Note: the PDK is modified. The flow below ran on IHP SG13G2 with a modified .lib file, in which the cells' delays, pin capacitances and power were randomly rescaled. The results are therefore not those of the original IHP SG13G2. The other PDK files (.lef, .gds, wire RC) are unchanged.

**src/rtl/decoder_pkg.sv**
```systemverilog
// ---------------------------------------------------------------------------
// decoder_pkg
// Shared definitions for the scanning one-hot decoder.
//   MODE_DECODE / MODE_SCAN : values of the 1-bit mode input
//   MAX_SEL_W / MAX_OUT_W   : widest select the onehot() helper supports
//   onehot(sel)             : returns a vector with only bit 'sel' set
// ---------------------------------------------------------------------------
package decoder_pkg;

  localparam logic MODE_DECODE = 1'b0;
  localparam logic MODE_SCAN   = 1'b1;

  localparam int MAX_SEL_W = 8;
  localparam int MAX_OUT_W = 2 ** MAX_SEL_W;

  // The result is sized for the widest select. Callers size-cast it down to
  // their own 2**SEL_W output width. The upper bits are zero for any select
  // that fits in that width.
  function automatic logic [MAX_OUT_W-1:0] onehot(input logic [MAX_SEL_W-1:0] sel);
    logic [MAX_OUT_W-1:0] vec;
    vec      = '0;
    vec[sel] = 1'b1;
    return vec;
  endfunction

endpackage

```
**src/rtl/decoder_scan_n_if.sv**
```systemverilog
// ---------------------------------------------------------------------------
// decoder_scan_n_if
// Control/result bundle of the scanning decoder.
//   master : control logic side (drives en, mode, sel_in, sel_load, period;
//            observes out, idx, wrap)
//   slave  : the decoder itself
// ---------------------------------------------------------------------------
interface decoder_scan_n_if #(
  parameter int SEL_W = 3,
  parameter int DIV_W = 4
);
  localparam int OUT_W = 2 ** SEL_W;

  logic             en;
  logic             mode;
  logic [SEL_W-1:0] sel_in;
  logic             sel_load;
  logic [DIV_W-1:0] period;
  logic [OUT_W-1:0] out;
  logic [SEL_W-1:0] idx;
  logic             wrap;

  modport master (
    output en, mode, sel_in, sel_load, period,
    input  out, idx, wrap
  );

  modport slave (
    input  en, mode, sel_in, sel_load, period,
    output out, idx, wrap
  );

endinterface

```
**src/rtl/dwell_counter.sv**
```systemverilog
// ---------------------------------------------------------------------------
// dwell_counter
// Counts how long the scanning decoder has stayed on its current line.
//   clk, rst_n : clock and synchronous active-low reset
//   clr        : force the count back to 0 (takes priority over run)
//   run        : count this cycle; restart from 0 when tick fires
//   period     : last count value of a dwell (dwell = period+1 cycles)
//   tick       : run is high and the dwell has expired this cycle
// ---------------------------------------------------------------------------
module dwell_counter #(
  parameter int DIV_W = 4
) (
  input  logic             clk,
  input  logic             rst_n,
  input  logic             clr,
  input  logic             run,
  input  logic [DIV_W-1:0] period,
  output logic             tick
);

  logic [DIV_W-1:0] cnt_q;
  logic [DIV_W-1:0] cnt_d;

  // Using >= rather than == lets a period reduced mid-dwell end that dwell
  // on the very next edge instead of waiting for the counter to roll over.
  assign tick = run && (cnt_q >= period);

  always_comb begin
    cnt_d = cnt_q;
    if (clr) begin
      cnt_d = '0;
    end else if (run) begin
      if (tick) cnt_d = '0;
      else      cnt_d = cnt_q + 1'b1;
    end
  end

  always_ff @(posedge clk) begin
    if (!rst_n) cnt_q <= '0;
    else        cnt_q <= cnt_d;
  end

endmodule

```
**src/rtl/decoder_scan_n.sv**
```systemverilog
// ---------------------------------------------------------------------------
// decoder_scan_n
// Registered SEL_W-to-2**SEL_W one-hot decoder with enable. It also has an
// auto-scan mode that steps the active line every period+1 cycles.
//   clk, rst_n : clock and synchronous active-low reset
//   bus.en     : 0 blanks the output; idx and the dwell count hold
//   bus.mode   : MODE_DECODE follows sel_in loads, MODE_SCAN auto-rotates
//   bus.sel_in / bus.sel_load : index load (a phase set while scanning)
//   bus.period : dwell length minus one
//   bus.out    : registered one-hot (or all-zero) output
//   bus.idx    : registered current index
//   bus.wrap   : one-cycle pulse when a scan step wraps to line 0
// ---------------------------------------------------------------------------
module decoder_scan_n
  import decoder_pkg::*;
#(
  parameter int SEL_W = 3,
  parameter int DIV_W = 4
) (
  input logic              clk,
  input logic              rst_n,
  decoder_scan_n_if.slave  bus
);

  localparam int OUT_W = 2 ** SEL_W;

  logic [SEL_W-1:0] idx_q, idx_d;
  logic [OUT_W-1:0] out_q, out_d;
  logic             wrap_q, wrap_d;
  logic             mode_q;

  logic             mode_changed;
  logic             scanning;
  logic             dwell_clr;
  logic             dwell_run;
  logic             tick;

  assign mode_changed = (bus.mode != mode_q);
  assign scanning     = bus.en && (bus.mode == MODE_SCAN);

  // The dwell restarts on a mode change, in decode, and on a phase set.
  // It only advances while scanning with none of those happening.
  assign dwell_clr = mode_changed || (bus.en && ((bus.mode == MODE_DECODE) || bus.sel_load));
  assign dwell_run = scanning && !mode_changed && !bus.sel_load;

  dwell_counter #(
    .DIV_W (DIV_W)
  ) u_dwell (
    .clk    (clk),
    .rst_n  (rst_n),
    .clr    (dwell_clr),
    .run    (dwell_run),
    .period (bus.period),
    .tick   (tick)
  );

  // The output is decoded from idx_d, not idx_q, so the registered out and
  // idx always describe the same line. A load wins over a dwell advance.
  always_comb begin
    idx_d  = idx_q;
    wrap_d = 1'b0;
    out_d  = '0;
    if (bus.en) begin
      if (bus.sel_load) begin
        idx_d = bus.sel_in;
      end else if (scanning && tick) begin
        idx_d  = idx_q + 1'b1;
        wrap_d = &idx_q;
      end
      out_d = OUT_W'(onehot(MAX_SEL_W'(idx_d)));
    end
  end

  // mode_q keeps sampling during reset. This means a mode held steady across
  // reset is not seen as a change on release, so the first dwell after reset
  // is a full one.
  always_ff @(posedge clk) begin
    mode_q <= bus.mode;
    if (!rst_n) begin
      idx_q  <= '0;
      out_q  <= '0;
      wrap_q <= 1'b0;
    end else begin
      idx_q  <= idx_d;
      out_q  <= out_d;
      wrap_q <= wrap_d;
    end
  end

  assign bus.out  = out_q;
  assign bus.idx  = idx_q;
  assign bus.wrap = wrap_q;

endmodule

```
**src/flat_wrapper.sv**
```systemverilog
// flat-port wrapper written by rule: the top's interface ports become plain ports
module decoder_scan_n_flat import decoder_pkg::*;
#(
  parameter int SEL_W = 3,
  parameter int DIV_W = 4
)
  (clk, rst_n, bus_en, bus_mode, bus_sel_in, bus_sel_load, bus_period, bus_out, bus_idx, bus_wrap);
  decoder_scan_n_if #(.SEL_W(SEL_W), .DIV_W(DIV_W)) bus_i ();
  input logic clk;
  input logic rst_n;
  input wire logic [$bits(bus_i.en)-1:0] bus_en;
  input wire logic [$bits(bus_i.mode)-1:0] bus_mode;
  input wire logic [$bits(bus_i.sel_in)-1:0] bus_sel_in;
  input wire logic [$bits(bus_i.sel_load)-1:0] bus_sel_load;
  input wire logic [$bits(bus_i.period)-1:0] bus_period;
  output wire logic [$bits(bus_i.out)-1:0] bus_out;
  output wire logic [$bits(bus_i.idx)-1:0] bus_idx;
  output wire logic [$bits(bus_i.wrap)-1:0] bus_wrap;
  assign bus_i.en = bus_en;
  assign bus_i.mode = bus_mode;
  assign bus_i.sel_in = bus_sel_in;
  assign bus_i.sel_load = bus_sel_load;
  assign bus_i.period = bus_period;
  assign bus_out = bus_i.out;
  assign bus_idx = bus_i.idx;
  assign bus_wrap = bus_i.wrap;
  decoder_scan_n #(.SEL_W(SEL_W), .DIV_W(DIV_W)) u_core (.clk(clk), .rst_n(rst_n), .bus(bus_i));
endmodule
```
**config.mk**
```make
export PLATFORM = ihp-sg13g2
export DESIGN_NAME = decoder_scan_n_flat
export DESIGN_NICKNAME = d
export VERILOG_FILES = /design/src/rtl/decoder_pkg.sv /design/src/rtl/decoder_scan_n_if.sv /design/src/rtl/dwell_counter.sv /design/src/rtl/decoder_scan_n.sv /design/src/flat_wrapper.sv
export SDC_FILE = /design/constraint.sdc
export NUM_CORES = 1
export LEC_CHECK = 0
export BUFFER_PORTS_ARGS = -buffer_cell sg13g2_buf_2
export CAP_MARGIN = 20
export CORE_AREA = 20 20 83 86
export DETAILED_ROUTE_END_ITERATION = 12
export DIE_AREA = 0 0 103 106
export HOLD_SLACK_MARGIN = 0.12
export LIB_FILES = /design/modified/sg13g2_stdcell_typ_1p20V_25C.lib
export SLEW_MARGIN = 20
export SYNTH_ARGS = -nofsm -noshare
export SYNTH_HDL_FRONTEND = slang
export SYNTH_SLANG_ARGS = --single-unit
```
**constraint.sdc**
```tcl
create_clock -name clk -period 2.7 [get_ports clk]
set_clock_uncertainty 0.2 [all_clocks]
set_input_delay 0.405 -clock clk [delete_from_list [all_inputs] [get_ports clk]]
set_output_delay 0.405 -clock clk [all_outputs]
set_load 0.01 [all_outputs]
```
**ihp-sg13g2_excerpts/config.mk**
```make
# From ihp-sg13g2/config.mk (excerpt)
# The design's config.mk overrides what is set with ?=.
export DONT_USE_CELLS += \
sg13g2_lgcp_1 \
sg13g2_sighold \
sg13g2_slgcp_1 \
sg13g2_dfrbp_2
export IO_PLACER_V ?= Metal2
export IO_PLACER_H ?= Metal3
export MIN_ROUTING_LAYER    ?= Metal2
export MAX_ROUTING_LAYER    ?= Metal5
```
**ihp-sg13g2_excerpts/tech.lef**
```lef
# From ihp-sg13g2/lef/sg13g2_tech.lef (excerpt)
LAYER Metal1
  TYPE ROUTING ;
  DIRECTION HORIZONTAL ;
  PITCH 0.42 ;
  WIDTH 0.16 ;
END Metal1
LAYER Metal2
  TYPE ROUTING ;
  DIRECTION VERTICAL ;
  PITCH 0.48 ;
  WIDTH 0.20 ;
END Metal2
LAYER Metal3
  TYPE ROUTING ;
  DIRECTION HORIZONTAL ;
  PITCH 0.42 ;
  WIDTH 0.20 ;
END Metal3
LAYER Metal4
  TYPE ROUTING ;
  DIRECTION VERTICAL ;
  PITCH 0.48 ;
  WIDTH 0.20 ;
END Metal4
LAYER Metal5
  TYPE ROUTING ;
  DIRECTION HORIZONTAL ;
  PITCH 0.42 ;
  WIDTH 0.20 ;
END Metal5
# From ihp-sg13g2/lef/sg13g2_stdcell.lef (excerpt)
SITE CoreSite
  CLASS CORE ;
  SIZE 0.48 BY 3.78 ;
END CoreSite
```
**ihp-sg13g2_excerpts/setRC.tcl**
```tcl
# From ihp-sg13g2/setRC.tcl (excerpt)
# kohm/um and pF/um, for estimates until the routed wires are extracted.
set_layer_rc -layer Metal2 -resistance 2.53519E-03 -capacitance 1.69121E-04
set_layer_rc -layer Metal3 -resistance 1.54329E-03 -capacitance 1.82832E-04
set_layer_rc -layer Metal4 -resistance 6.31424E-04 -capacitance 1.66454E-04
set_layer_rc -layer Metal5 -resistance 6.84051E-04 -capacitance 8.57431E-05
set_wire_rc -signal -resistance 2.07259E-03 -capacitance 1.73072E-04
set_wire_rc -clock -resistance 2.48603E-03 -capacitance 1.44812E-04
```
**ihp-sg13g2_excerpts/modified/cells.lib**
```liberty
/* modified .lib: these are not the original PDK's values */
/* An excerpt, not the whole library; the values are the modified ones that the flow read. It holds,
   for a selection of cell families, the type with the most instances after synthesis (run 1). It
   also covers part of the worst setup path after synthesis (run 1). Delay tables are given for some
   arcs of that path, cut to the rows and columns near its slews and loads. Of an arc's conditions,
   only those that set its delay on the path are kept. The other tables are samples, cut to their
   first index points. Everything else is left out. */
/* /design/modified/sg13g2_stdcell_typ_1p20V_25C.lib (modified) */
library (sg13g2_stdcell_typ_1p20V_25C) {
  delay_model : table_lookup;
  capacitive_load_unit (1,pf);
  leakage_power_unit : "1pW";
  time_unit : "1ns";
  voltage_unit : "1V";
  nom_voltage : 1.2;
  power_lut_template (POWER_7x7ds1) {
    variable_1 : input_transition_time;
    variable_2 : total_output_net_capacitance;
  }
  lu_table_template (TIMING_DELAY_7x7ds1) {
    variable_1 : input_net_transition;
    variable_2 : total_output_net_capacitance;
  }
  power_lut_template (passive_POWER_7x1ds1) {
    variable_1 : input_transition_time;
  }
  cell (sg13g2_a21oi_2) {
    area : 14.5152;
    pin (Y) {
      direction : "output";
      function : "!((A1*A2)+B1)";
      timing () {
        related_pin : "A1";
        timing_sense : negative_unate;
        timing_type : combinational;
        cell_rise (TIMING_DELAY_7x7ds1) {
          index_1 ("0.0186, 0.0966, 0.174");
          index_2 ("0.001, 0.0468");
          values ( \
            "0.0388472, 0.162453", \
            "0.0612411, 0.191913", \
            "0.073018, 0.216599" \
          );
        }
        cell_fall (TIMING_DELAY_7x7ds1) {
          index_1 ("0.0186, 0.0966");
          index_2 ("0.001, 0.0468");
          values ( \
            "0.032846, 0.121602", \
            "0.0579887, 0.159851" \
          );
        }
      }
    }
    pin (A1) {
      direction : "input";
      capacitance : 0.005348;
    }
    pin (A2) {
      direction : "input";
      capacitance : 0.00559386;
    }
    pin (B1) {
      direction : "input";
      capacitance : 0.0051889;
    }
  }
  cell (sg13g2_a221oi_1) {
    area : 14.5152;
    pin (Y) {
      direction : "output";
      function : "!((A1*A2)+(B1*B2)+C1)";
      timing () {
        related_pin : "C1";
        timing_sense : negative_unate;
        timing_type : combinational;
        when : "(!A1 * !A2 * B1 * !B2)";
        cell_rise (TIMING_DELAY_7x7ds1) {
          index_1 ("0.0966, 0.174");
          index_2 ("0.001, 0.0234, 0.039");
          values ( \
            "0.0812024, 0.236764, 0.340786", \
            "0.0994557, 0.265945, 0.369861" \
          );
        }
      }
    }
    pin (A1) {
      direction : "input";
      capacitance : 0.00272923;
    }
    pin (A2) {
      direction : "input";
      capacitance : 0.00276227;
    }
    pin (B1) {
      direction : "input";
      capacitance : 0.00269057;
    }
    pin (B2) {
      direction : "input";
      capacitance : 0.00277894;
    }
    pin (C1) {
      direction : "input";
      capacitance : 0.00262743;
    }
  }
  cell (sg13g2_a22oi_1) {
    area : 10.8486;
    cell_leakage_power : 215.241;
    pin (Y) {
      direction : "output";
      function : "!((A1*A2)+(B1*B2))";
      internal_power () {
        related_pin : "B2";
        rise_power (POWER_7x7ds1) {
          index_1 ("0.0186, 0.0966");
          index_2 ("0.001, 0.0234, 0.039");
          values ( \
            "0.0018592, 0.00203476, 0.00202629", \
            "0.00166894, 0.0018723, 0.00191571" \
          );
        }
      }
    }
    pin (A1) {
      direction : "input";
      capacitance : 0.00285532;
    }
    pin (A2) {
      direction : "input";
      capacitance : 0.00284803;
    }
    pin (B1) {
      direction : "input";
      capacitance : 0.00279484;
    }
    pin (B2) {
      direction : "input";
      capacitance : 0.00277416;
    }
  }
  cell (sg13g2_and3_1) {
    area : 12.7008;
    cell_leakage_power : 196.527;
    pin (X) {
      direction : "output";
      function : "(A*B*C)";
      timing () {
        related_pin : "A";
        timing_sense : positive_unate;
        timing_type : combinational;
        cell_rise (TIMING_DELAY_7x7ds1) {
          index_1 ("0.0186, 0.0966, 0.174");
          index_2 ("0.001, 0.0234, 0.039");
          values ( \
            "0.0593343, 0.109235, 0.138251", \
            "0.080322, 0.13056, 0.159766", \
            "0.0956003, 0.146851, 0.176071" \
          );
        }
      }
    }
    pin (A) {
      direction : "input";
      capacitance : 0.00276393;
    }
    pin (B) {
      direction : "input";
      capacitance : 0.00274071;
    }
    pin (C) {
      direction : "input";
      capacitance : 0.0027495;
    }
  }
  cell (sg13g2_buf_2) {
    area : 9.072;
    cell_leakage_power : 199.7;
    pin (X) {
      direction : "output";
      function : "A";
      timing () {
        related_pin : "A";
        timing_sense : positive_unate;
        timing_type : combinational;
        cell_rise (TIMING_DELAY_7x7ds1) {
          index_1 ("0.174, 0.3294, 0.6408");
          index_2 ("0.001, 0.0468, 0.078");
          values ( \
            "0.107137, 0.17329, 0.213134", \
            "0.139041, 0.209042, 0.248237", \
            "0.182853, 0.261852, 0.300635" \
          );
        }
      }
    }
    pin (A) {
      direction : "input";
      capacitance : 0.00309073;
    }
  }
  cell (sg13g2_dfrbpq_1) {
    area : 48.9888;
    cell_leakage_power : 852.562;
    pin (Q) {
      direction : "output";
      function : "IQ";
      timing () {
        related_pin : "CLK";
        timing_sense : non_unate;
        timing_type : rising_edge;
        cell_rise (TIMING_DELAY_7x7ds1) {
          index_1 ("0.0186, 0.0966, 0.174");
          index_2 ("0.001, 0.0234");
          values ( \
            "0.118797, 0.168383", \
            "0.147351, 0.197374", \
            "0.16686, 0.21679" \
          );
        }
      }
    }
    pin (CLK) {
      direction : "input";
      capacitance : 0.0026312;
      internal_power () {
        rise_power (passive_POWER_7x1ds1) {
          index_1 ("0.0186, 0.0966, 0.174");
          values ( \
            "0.00938978, 0.00906142, 0.00908386" \
          );
        }
      }
    }
    pin (D) {
      direction : "input";
      capacitance : 0.00134864;
    }
    pin (RESET_B) {
      direction : "input";
      capacitance : 0.00483233;
    }
    ff (IQ,IQN) {
      clear : "RESET_B'";
      clocked_on : "CLK";
      next_state : "D";
    }
  }
  cell (sg13g2_inv_1) {
    area : 5.4432;
    cell_leakage_power : 78.124;
    pin (Y) {
      direction : "output";
      function : "!(A)";
      timing () {
        related_pin : "A";
        timing_sense : negative_unate;
        timing_type : combinational;
        cell_rise (TIMING_DELAY_7x7ds1) {
          index_1 ("0.0186, 0.0966");
          index_2 ("0.001, 0.0234");
          values ( \
            "0.0172743, 0.0713134", \
            "0.0334601, 0.106998" \
          );
        }
      }
    }
    pin (A) {
      direction : "input";
      capacitance : 0.00306817;
    }
  }
  cell (sg13g2_mux2_1) {
    area : 18.144;
    cell_leakage_power : 256.193;
    pin (X) {
      direction : "output";
      function : "(!S*A0)+(S*A1)";
      timing () {
        related_pin : "A0";
        timing_sense : positive_unate;
        timing_type : combinational;
        cell_rise (TIMING_DELAY_7x7ds1) {
          index_1 ("0.0186, 0.0966");
          index_2 ("0.001, 0.0234");
          values ( \
            "0.0482127, 0.0913093", \
            "0.0698852, 0.113185" \
          );
        }
      }
    }
    pin (A0) {
      direction : "input";
      capacitance : 0.00308641;
    }
    pin (A1) {
      direction : "input";
      capacitance : 0.00320192;
    }
    pin (S) {
      direction : "input";
      capacitance : 0.00560584;
    }
  }
  cell (sg13g2_nand2b_1) {
    area : 9.072;
    cell_leakage_power : 207.075;
    pin (Y) {
      direction : "output";
      function : "!(!A_N*B)";
    }
    pin (A_N) {
      direction : "input";
      capacitance : 0.0019507;
    }
    pin (B) {
      direction : "input";
      capacitance : 0.00263207;
    }
  }
  cell (sg13g2_nand3_1) {
    area : 9.072;
    pin (Y) {
      direction : "output";
      function : "!(A*B*C)";
      timing () {
        related_pin : "C";
        timing_sense : negative_unate;
        timing_type : combinational;
        cell_fall (TIMING_DELAY_7x7ds1) {
          index_1 ("0.0186, 0.0966");
          index_2 ("0.001, 0.0234");
          values ( \
            "0.0617232, 0.207914", \
            "0.0895243, 0.241664" \
          );
        }
      }
    }
    pin (A) {
      direction : "input";
      capacitance : 0.0025054;
    }
    pin (B) {
      direction : "input";
      capacitance : 0.00261826;
    }
    pin (C) {
      direction : "input";
      capacitance : 0.00259188;
    }
  }
  cell (sg13g2_nor2_1) {
    area : 7.2576;
    cell_leakage_power : 130.19;
    pin (Y) {
      direction : "output";
      function : "!(A+B)";
      internal_power () {
        related_pin : "B";
        rise_power (POWER_7x7ds1) {
          index_1 ("0.0186, 0.0966");
          index_2 ("0.001, 0.0234, 0.039");
          values ( \
            "0.00184645, 0.0021918, 0.00219388", \
            "0.00177749, 0.00198243, 0.00201179" \
          );
        }
      }
    }
    pin (A) {
      direction : "input";
      capacitance : 0.00346638;
    }
    pin (B) {
      direction : "input";
      capacitance : 0.00332773;
    }
  }
  cell (sg13g2_nor2b_2) {
    area : 12.7008;
    pin (Y) {
      direction : "output";
      function : "!(A+!B_N)";
      timing () {
        related_pin : "B_N";
        timing_sense : positive_unate;
        timing_type : combinational;
        cell_rise (TIMING_DELAY_7x7ds1) {
          index_1 ("0.0186, 0.0966, 0.174");
          index_2 ("0.001, 0.0468");
          values ( \
            "0.064417, 0.175465", \
            "0.0955989, 0.206744", \
            "0.116301, 0.228096" \
          );
        }
      }
    }
    pin (A) {
      direction : "input";
      capacitance : 0.00646568;
    }
    pin (B_N) {
      direction : "input";
      capacitance : 0.00305574;
    }
  }
  cell (sg13g2_o21ai_1) {
    area : 9.072;
    cell_leakage_power : 195.026;
    pin (Y) {
      direction : "output";
      function : "!((A1+A2)*B1)";
      timing () {
        related_pin : "A1";
        timing_sense : negative_unate;
        timing_type : combinational;
        cell_rise (TIMING_DELAY_7x7ds1) {
          index_1 ("0.0186, 0.0966");
          index_2 ("0.001, 0.0234, 0.039");
          values ( \
            "0.0521364, 0.174429, 0.258168", \
            "0.0743717, 0.199705, 0.283664" \
          );
        }
      }
    }
    pin (A1) {
      direction : "input";
      capacitance : 0.00323669;
    }
    pin (A2) {
      direction : "input";
      capacitance : 0.00320698;
    }
    pin (B1) {
      direction : "input";
      capacitance : 0.00308124;
    }
  }
  cell (sg13g2_tiehi) {
    area : 7.2576;
    cell_leakage_power : 77.2279;
    pin (L_HI) {
      direction : "output";
      function : "1";
    }
  }
  cell (sg13g2_xnor2_1) {
    area : 14.5152;
    cell_leakage_power : 259.04;
    pin (Y) {
      direction : "output";
      function : "!(A^B)";
      timing () {
        related_pin : "A";
        timing_sense : non_unate;
        timing_type : combinational;
        cell_rise (TIMING_DELAY_7x7ds1) {
          index_1 ("0.0186, 0.0966, 0.174");
          index_2 ("0.001, 0.0234");
          values ( \
            "0.0478686, 0.164045", \
            "0.0721053, 0.192353", \
            "0.0871615, 0.216803" \
          );
        }
      }
    }
    pin (A) {
      direction : "input";
      capacitance : 0.00477852;
    }
    pin (B) {
      direction : "input";
      capacitance : 0.00432506;
    }
  }
}
```
(results with the modified .lib)
# Cells and area after synthesis (run 1), for the excerpt's cell types
# lib_cell count area_um2
set synth_cells_by_type {}
lappend synth_cells_by_type {dfrbpq_1 17 832.8}
lappend synth_cells_by_type {nor2_1 16 116.1}
lappend synth_cells_by_type {inv_1 8 43.5}
lappend synth_cells_by_type {a22oi_1 6 65.1}
lappend synth_cells_by_type {nand2b_1 6 54.4}
lappend synth_cells_by_type {a221oi_1 5 72.6}
lappend synth_cells_by_type {xnor2_1 4 58.1}
lappend synth_cells_by_type {nand3_1 4 36.3}
lappend synth_cells_by_type {a21oi_2 2 29.0}
lappend synth_cells_by_type {and3_1 2 25.4}
lappend synth_cells_by_type {o21ai_1 2 18.1}
lappend synth_cells_by_type {mux2_1 1 18.1}
lappend synth_cells_by_type {nor2b_2 1 12.7}
lappend synth_cells_by_type {buf_2 1 9.1}
lappend synth_cells_by_type {tiehi 1 7.3}
lappend synth_cells_by_type {{other types (7)} 21 194.1}
lappend synth_cells_by_type {{all cells} 97 1592.8}

# Cell delays on the worst setup path before layout (run 1)
# Ideal clock, no wire load.
dict set report synth_launch {
  path_kind {input -> register}
  port_arrival_ns 0.4050
}
# lib_cell pins edge_in_out in_slew_ns load_pF cell_delay_ns out_arrival_ns
set synth_arcs {}
lappend synth_arcs {nor2b_2 {B_N -> Y} {rise -> rise} 0.0000 0.0083 0.0747 0.4797}
lappend synth_arcs {nand3_1 {C -> Y} {rise -> fall} 0.0433 0.0088 0.1219 0.6016}
lappend synth_arcs {a221oi_1 {C1 -> Y} {fall -> rise} 0.1056 0.0102 0.1476 0.7492}
lappend synth_arcs {buf_2 {A -> X} {rise -> rise} 0.1778 0.0294 0.1490 0.8982}
lappend synth_arcs {nand3_1 {C -> Y} {rise -> fall} 0.0676 0.0086 0.1301 1.0284}
lappend synth_arcs {a21oi_2 {A1 -> Y} {fall -> rise} 0.1178 0.0053 0.0771 1.1055}
lappend synth_arcs {a21oi_2 {A1 -> Y} {rise -> fall} 0.0456 0.0014 0.0423 1.1477}
dict set report synth_path_end {
  t_arrival_ns 1.1477
  required_time_ns 2.4083
  setup_slack_ns 1.2606
}

(results with the modified .lib)
==> results of run 1 <==
[layout make-up]
class | instances | area (µm²) | share of cell area, %
Clock buffer | 8 | 67.1 | 3.19
Inverter | 8 | 43.5 | 2.07
Multi-Input combinational cell | 70 | 700 | 33.3
Sequential cell | 17 | 833 | 39.6
Tie cell | 17 | 123 | 5.86
Timing Repair Buffer | 32 | 337 | 16.0
[worst min-delay path, cell delays in order (launching register included)]
cell	delay [ps]
dfrbpq_1	170
inv_1	60
nor3_1	50
[cells in the mapped netlist]
cell	n	area, µm²
nand2_1	3	21.8
o21ai_1	2	18.1
and2_1	2	18.1
tiehi	1	7.26
a221oi_1	5	72.6
inv_1	8	43.5
a21oi_2	2	29.0
a22oi_1	6	65.1
dfrbpq_1	17	833
and3_1	2	25.4
a21oi_1	4	36.3
nor2b_2	1	12.7
nor2b_1	1	9.07
nand2b_1	6	54.4
nand3_1	4	36.3
nor2_1	16	116
buf_2	1	9.07
mux2_1	1	18.1
a21o_1	2	25.4
xnor2_1	4	58.1
nor3_1	8	72.6
nand4_1	1	10.9
[kinds of logic (layout without fill, tap and decap cells)]
group           after synthesis  after routing  synth area share [%]
compound gates               21             21                  15.5
simple gates                 44             44                  23.7
buf+inv                       9             48                  3.30
mux                           1              1                  1.14
flops                        17             17                  52.3
xor+xnor                      4              4                  3.65
other cells                   1             17                 0.456
[how the worst min path moves through the flow]
stage | to | slack, ps | from | depth (start not counted)
detailed placement | u_core.u_dwell.cnt_q[3]$_SDFFE_PP0P_ | 30 | u_core.u_dwell.cnt_q[3]$_SDFFE_PP0P_ | 2
finish | u_core.bus.wrap$_SDFF_PP0_ | 110 | u_core.bus.idx[2]$_SDFFE_PN0P_ | 2
floorplan | u_core.u_dwell.cnt_q[3]$_SDFFE_PP0P_ | 10 | u_core.u_dwell.cnt_q[3]$_SDFFE_PP0P_ | 2
CTS | u_core.bus.wrap$_SDFF_PP0_ | 120 | u_core.bus.idx[2]$_SDFFE_PN0P_ | 2
global placement | u_core.u_dwell.cnt_q[3]$_SDFFE_PP0P_ | 30 | u_core.u_dwell.cnt_q[3]$_SDFFE_PP0P_ | 2
global route | u_core.bus.wrap$_SDFF_PP0_ | 150 | u_core.bus.idx[2]$_SDFFE_PN0P_ | 2
[placed cells by master, fill, tap and decap left out, drive strengths merged, types with 2 or more instances in the layout]
cell type	instances
a21o	2
a21oi	6
a221oi	5
a22oi	6
and2	2
and3	2
buf	33
dfrbpq	17
dlygate4sd3	7
inv	8
nand2	3
nand2b	6
nand3	4
nor2	16
nor2b	2
nor3	8
o21ai	2
tiehi	17
xnor2	4
[what timing repair did]
action	4_1_cts	5_1_grt
endpoints found under the setup margin	0	0
hold buffers	7	0
setup buffers	0	0
hold endpoints to repair	6	0
[power groups by stage]
stage	sequential (mW)	combinational, mW	clock, mW
2_1_floorplan	0.302	0.0170	0
5_1_grt	0.297	0.0391	0.105
3_3_place_gp	0.302	0.0315	0
4_1_cts	0.298	0.0341	0.0930
3_5_place_dp	0.302	0.0323	0
6_report	0.298	0.0343	0.0890
[state kept, by name (all words and copies together) (netlist names)]
name,cells
u_core.bus.out,8
u_core.u_dwell.cnt_q,4
u_core.bus.idx,3
u_core.bus.wrap,1
u_core.mode_q,1
[layer usage]
| layer | routed length, µm | vias up | global-route usage (%) |
|---|---|---|---|
| Metal1 | - | 444 | - |
| Metal2 | 1720 | 343 | 12.2 |
| Metal3 | 1430 | 8 | 6.75 |
| Metal4 | 51 | 0 | 0.0920 |
| Metal5 | 0 | - | 0 |
==> impl_metrics.tcl, run 1 <==
set metrics [dict create \
    via_per_inst 5.23 \
    fin_ws_ps 706 \
    hold_path_class "register to register" \
    cts-buffers-inserted 5 \
    dieHeight_um 106 \
    crit_end "u_core.bus.out[3]$_SDFF_PN0_" \
    ctsResizeCount 0 \
    syn_area_mm2 0.00159 \
    grt_pass1_wl_um 5280 \
    antenna_found_initial 0 \
    rr_worst_depth 7 \
    p_int_uw 340 \
    power_density_mw_per_mm2 200 \
    path_class "primary input to register" \
    final_util_pct 55.8 \
    cap_violations 0 \
    clock_power_share_pct 21.1 \
    grt_max_degree 9 \
    reg2reg_slack_ps 1170 \
    combPwrFrac_pct 8.2 \
    worstMarginPinSlew_ps 312 \
    track_usage_pct 4.56 \
    cp.required_ps 2580 \
    via_count 795 \
    hold_viol 0 \
    pin_count 24 \
    critPathCaptureType "register" \
    avgSynthCellArea_um2 16.4 \
    overflow 0 \
    first_pass_iters 4 \
    place_area_mm2 0.00192 \
    synthCells 97 \
    dieWidth_um 103 \
    ir_drop_v 0.00157 \
    synth.yosys.seq_area_share_pct 52.3 \
    hold-worst-slack_ps 110 \
    ys_ff_latch 17 \
    synth_warnings 1 \
    critPathLaunch "bus_mode" \
    power_uw 421 \
    cp_max_fo 8 \
    timing.fmax_mhz 502 \
    first_global_vias 883 \
    path_clk_slew_ps 40 \
    dp_hpwl_um 2410 \
    r2r-start "u_core.u_dwell.cnt_q[3]$_SDFFE_PP0P_" \
    fin_tns_setup_ps 0 \
    root_buffer "buf_2" \
    layoutNonFillerInstCount 152 \
    status "finished clean" \
    setup_viol 0 \
    drtIter0Drc 62 \
    n_tap_cell 0 \
    drive_gt1_share_pct 20.4 \
    core_area_mm2 0.00377 \
    cp.arrival_ps 1880 \
    design_area_mm2 0.00210 \
    leakage_nw 148 \
    insertedDiodeCount 0 \
    period_minus_slack_ps 1990 \
    crit_path_cell_trace "dlygate4sd3_1 -> buf_2 -> nor2b_2 -> nand3_1 -> a221oi_1 -> buf_1 -> nand2_1 -> a221oi_1 -> nor2_1" \
    drv_fanout 0 \
    slowest_stage "dlygate4sd3_1" \
    crit_cells 9 \
    place_congestion 0.527 \
    routedWlPerCell_um 21.1 \
    critPathBufInv 3 \
    cts_tree "built" \
    critPathTopFamily "buffers and inverters" \
    cts_buffer_depth 2 \
    initial_core_util_pct 42.2 \
    dpl_worst_slack_ps 867 \
    remaining_drc_errors 0 \
    drt-total-wl_um 3210 \
    clock_sinks 17 \
    slew_viol_final 0 \
    yosys.cell_types.count 22 \
    cpMostUsedCell "a221oi_1" \
    nFillCells 231 \
    ant_nets 0 \
    relSlewSlack_pct 87.6 \
    dieArea_mm2 0.0109 \
    syn_to_final_growth_pct 32.1 \
    cpPeakStageDelay_ps 310 \
    finalCritPeriodShare_pct 73.8 \
    dp_cells 137 \
    swShare_pct 19.2 \
    p_sw_uw 80.7 \
    grt_setup_unrepaired "false" \
    ctsHtreeMaxLevel 2 \
    crit_path_start_kind "primary input" \
    row_count 16 \
    portBuffers 23 \
    clock_latency_ps 170 \
    reg2reg_to "u_core.bus.out[3]$_SDFF_PN0_" \
    pwr-share-seq_pct 70.7 \
    nets 163 \
]
Note: power is estimated with default switching activity, not from simulation.
==> run 2: changes to the inputs <==
--- a/config.mk
+++ b/config.mk
@@ -12,6 +12,7 @@
 export DIE_AREA = 0 0 103 106
 export HOLD_SLACK_MARGIN = 0.12
 export LIB_FILES = /design/modified/sg13g2_stdcell_typ_1p20V_25C.lib
+export PLACE_DENSITY = 0.67
 export SLEW_MARGIN = 20
 export SYNTH_ARGS = -nofsm -noshare
 export SYNTH_HDL_FRONTEND = slang
==> constraint.sdc (replaced) <==
create_clock -name clk -period 1.7 [get_ports clk]
set_clock_uncertainty 0.2 [all_clocks]
set_input_delay 0.255 -clock clk [delete_from_list [all_inputs] [get_ports clk]]
set_output_delay 0.255 -clock clk [all_outputs]
set_load 0.01 [all_outputs]
(results with the modified .lib)
==> run 2 against run 1 <==
  * Setup slack lost 630 ps
  * Global-route usage decreased by 0.26 points
  * Flip-flop and latch count stayed put
  * First-iteration DRC count is 77% lower
  * Final cell count increased by 3.9%
  * Utilization rose by 2.2 points
  * Hold slack improved by 20 ps
  * Count of clock-buffer cells in the layout unchanged
==> impl_metrics.tcl, run 2 (synthesis gave the netlist of run 1 again) <==
set metrics [dict create \
    dpl_worst_slack_ps 205 \
    hold_viol 0 \
    status "finished clean" \
    remaining_drc_errors 0 \
    via_per_inst 5.16 \
    largest_reg_flops 8 \
    antenna_found_initial 0 \
    cts-buffers-inserted 5 \
    most-common-layout-cells "29 x buf_2, 17 x dfrbpq_1, 17 x tiehi" \
    overflow 0 \
    initial_core_util_pct 42.2 \
    clock_sinks 17 \
    worstMarginPinSlew_ps 196 \
    ir_drop_v 0.000996 \
    pin_count 24 \
    insertedDiodeCount 0 \
    setup_viol 0 \
    grt_max_degree 9 \
    grt_pass1_wl_um 4980 \
    period_minus_slack_ps 1630 \
    cp_max_fo 3 \
    clock_latency_ps 180 \
    drt-total-wl_um 3100 \
    portBuffers 23 \
    nets 169 \
    core_area_mm2 0.00377 \
    dieArea_mm2 0.0109 \
    path_clk_slew_ps 60 \
    r2r-start "u_core.u_dwell.cnt_q[1]$_SDFFE_PP0P_" \
    crit_path_start_kind "primary input" \
    place_congestion 0.501 \
    relSlewSlack_pct 92.2 \
    hold-worst-slack_ps 130 \
    fin_ws_ps 73.5 \
    hold_path_class "primary input to register" \
    cp.arrival_ps 1500 \
    dieHeight_um 106 \
    grt_setup_unrepaired "false" \
    drive_gt1_share_pct 20.3 \
    track_usage_pct 4.30 \
    dp_cells 138 \
    leakage_nw 144 \
    n_tap_cell 0 \
    ctsHtreeMaxLevel 2 \
    final_util_pct 57.9 \
    dieWidth_um 103 \
    finalCritPeriodShare_pct 95.7 \
    row_count 16 \
    layoutNonFillerInstCount 158 \
    fin_tns_setup_ps 0 \
    root_buffer "buf_2" \
    critPathCaptureType "register" \
    layout_commonest_cell "buf_2" \
    cts_tree "built" \
    cap_violations 0 \
    path_class "primary input to register" \
    drv_fanout 0 \
    critPathLaunch "bus_mode" \
    cp.required_ps 1570 \
    hold_start "bus_en" \
    ant_nets 0 \
    first_global_vias 833 \
    routedWlPerCell_um 19.6 \
    slew_viol_final 0 \
    syn_to_final_growth_pct 37.2 \
    power_density_mw_per_mm2 310 \
    drtIter0Drc 14 \
    cts_buffer_depth 2 \
    dp_hpwl_um 2380 \
    ctsResizeCount 0 \
    first_pass_iters 4 \
    via_count 815 \
    timing.fmax_mhz 615 \
]
-- run 2: cell count changes in the layout (fill, tap and decap cells not counted) --
cell / previous run / this run
dlygate4sd3_1: 7 / 11
buf_1: 5 / 6
buf_2: 28 / 29
-- run 2: where the power goes --
group	total (mW)	switching [mW]	internal [mW]
sequential	0.472	0.00556	0.467
clock	0.147	0.0930	0.0539
combinational	0.0579	0.0355	0.0224
total	0.677	0.134	0.543
-- run 2: layout make-up --
class                      instances  area, µm²
timing repair buffer              38        419
sequential                        17        833
fill                             222       1590
multi-input combinational         70        700
clock buffer                       8       67.1
inverter                           8       43.5
tie                               17        123
-- run 2: worst max-delay path, cell delays in order --
cell and delay [ps]:
dlygate4sd3_1 310, buf_2 70, nor2b_2 90, nand4_1 160, nor2_1 110, a21oi_1 70
dlygate4sd3_1 350, nor3_1 70
-- run 2: metal layers --
layer	GRT usage [%]	up-vias	wire, µm
Metal1	-	457	-
Metal2	11.8	348	1750
Metal3	6.22	10	1320
Metal4	0	0	22
Metal5	0	-	0
-- run 2: through the flow --
step	area (µm²)	power [mW]
after floorplan	1710	0.507
after global placement	1930	0.529
after detailed placement	1930	0.530
after CTS	2180	0.684
after global routing	2190	0.712
final	2190	0.677
-- run 2: final timing paths --
| kind | depth (start not counted) | slack, ps | to |
|---|---|---|---|
| worst max register to register | 6 | 290 | u_core.u_dwell.cnt_q[3]$_SDFFE_PP0P_ |
| worst min-delay path | 4 | 130 | u_core.u_dwell.cnt_q[1]$_SDFFE_PP0P_ |
| worst min register to register | 2 | 140 | u_core.bus.wrap$_SDFF_PP0_ |
| worst max-delay path | 8 | 70 | u_core.u_dwell.cnt_q[3]$_SDFFE_PP0P_ |
-- run 2: what timing repair did --
item / in CTS / in global routing
endpoints found under the hold margin: 10 / 0
setup buffers: 0 / 1
setup endpoints to repair: 0 / 9
hold buffers: 11 / 0
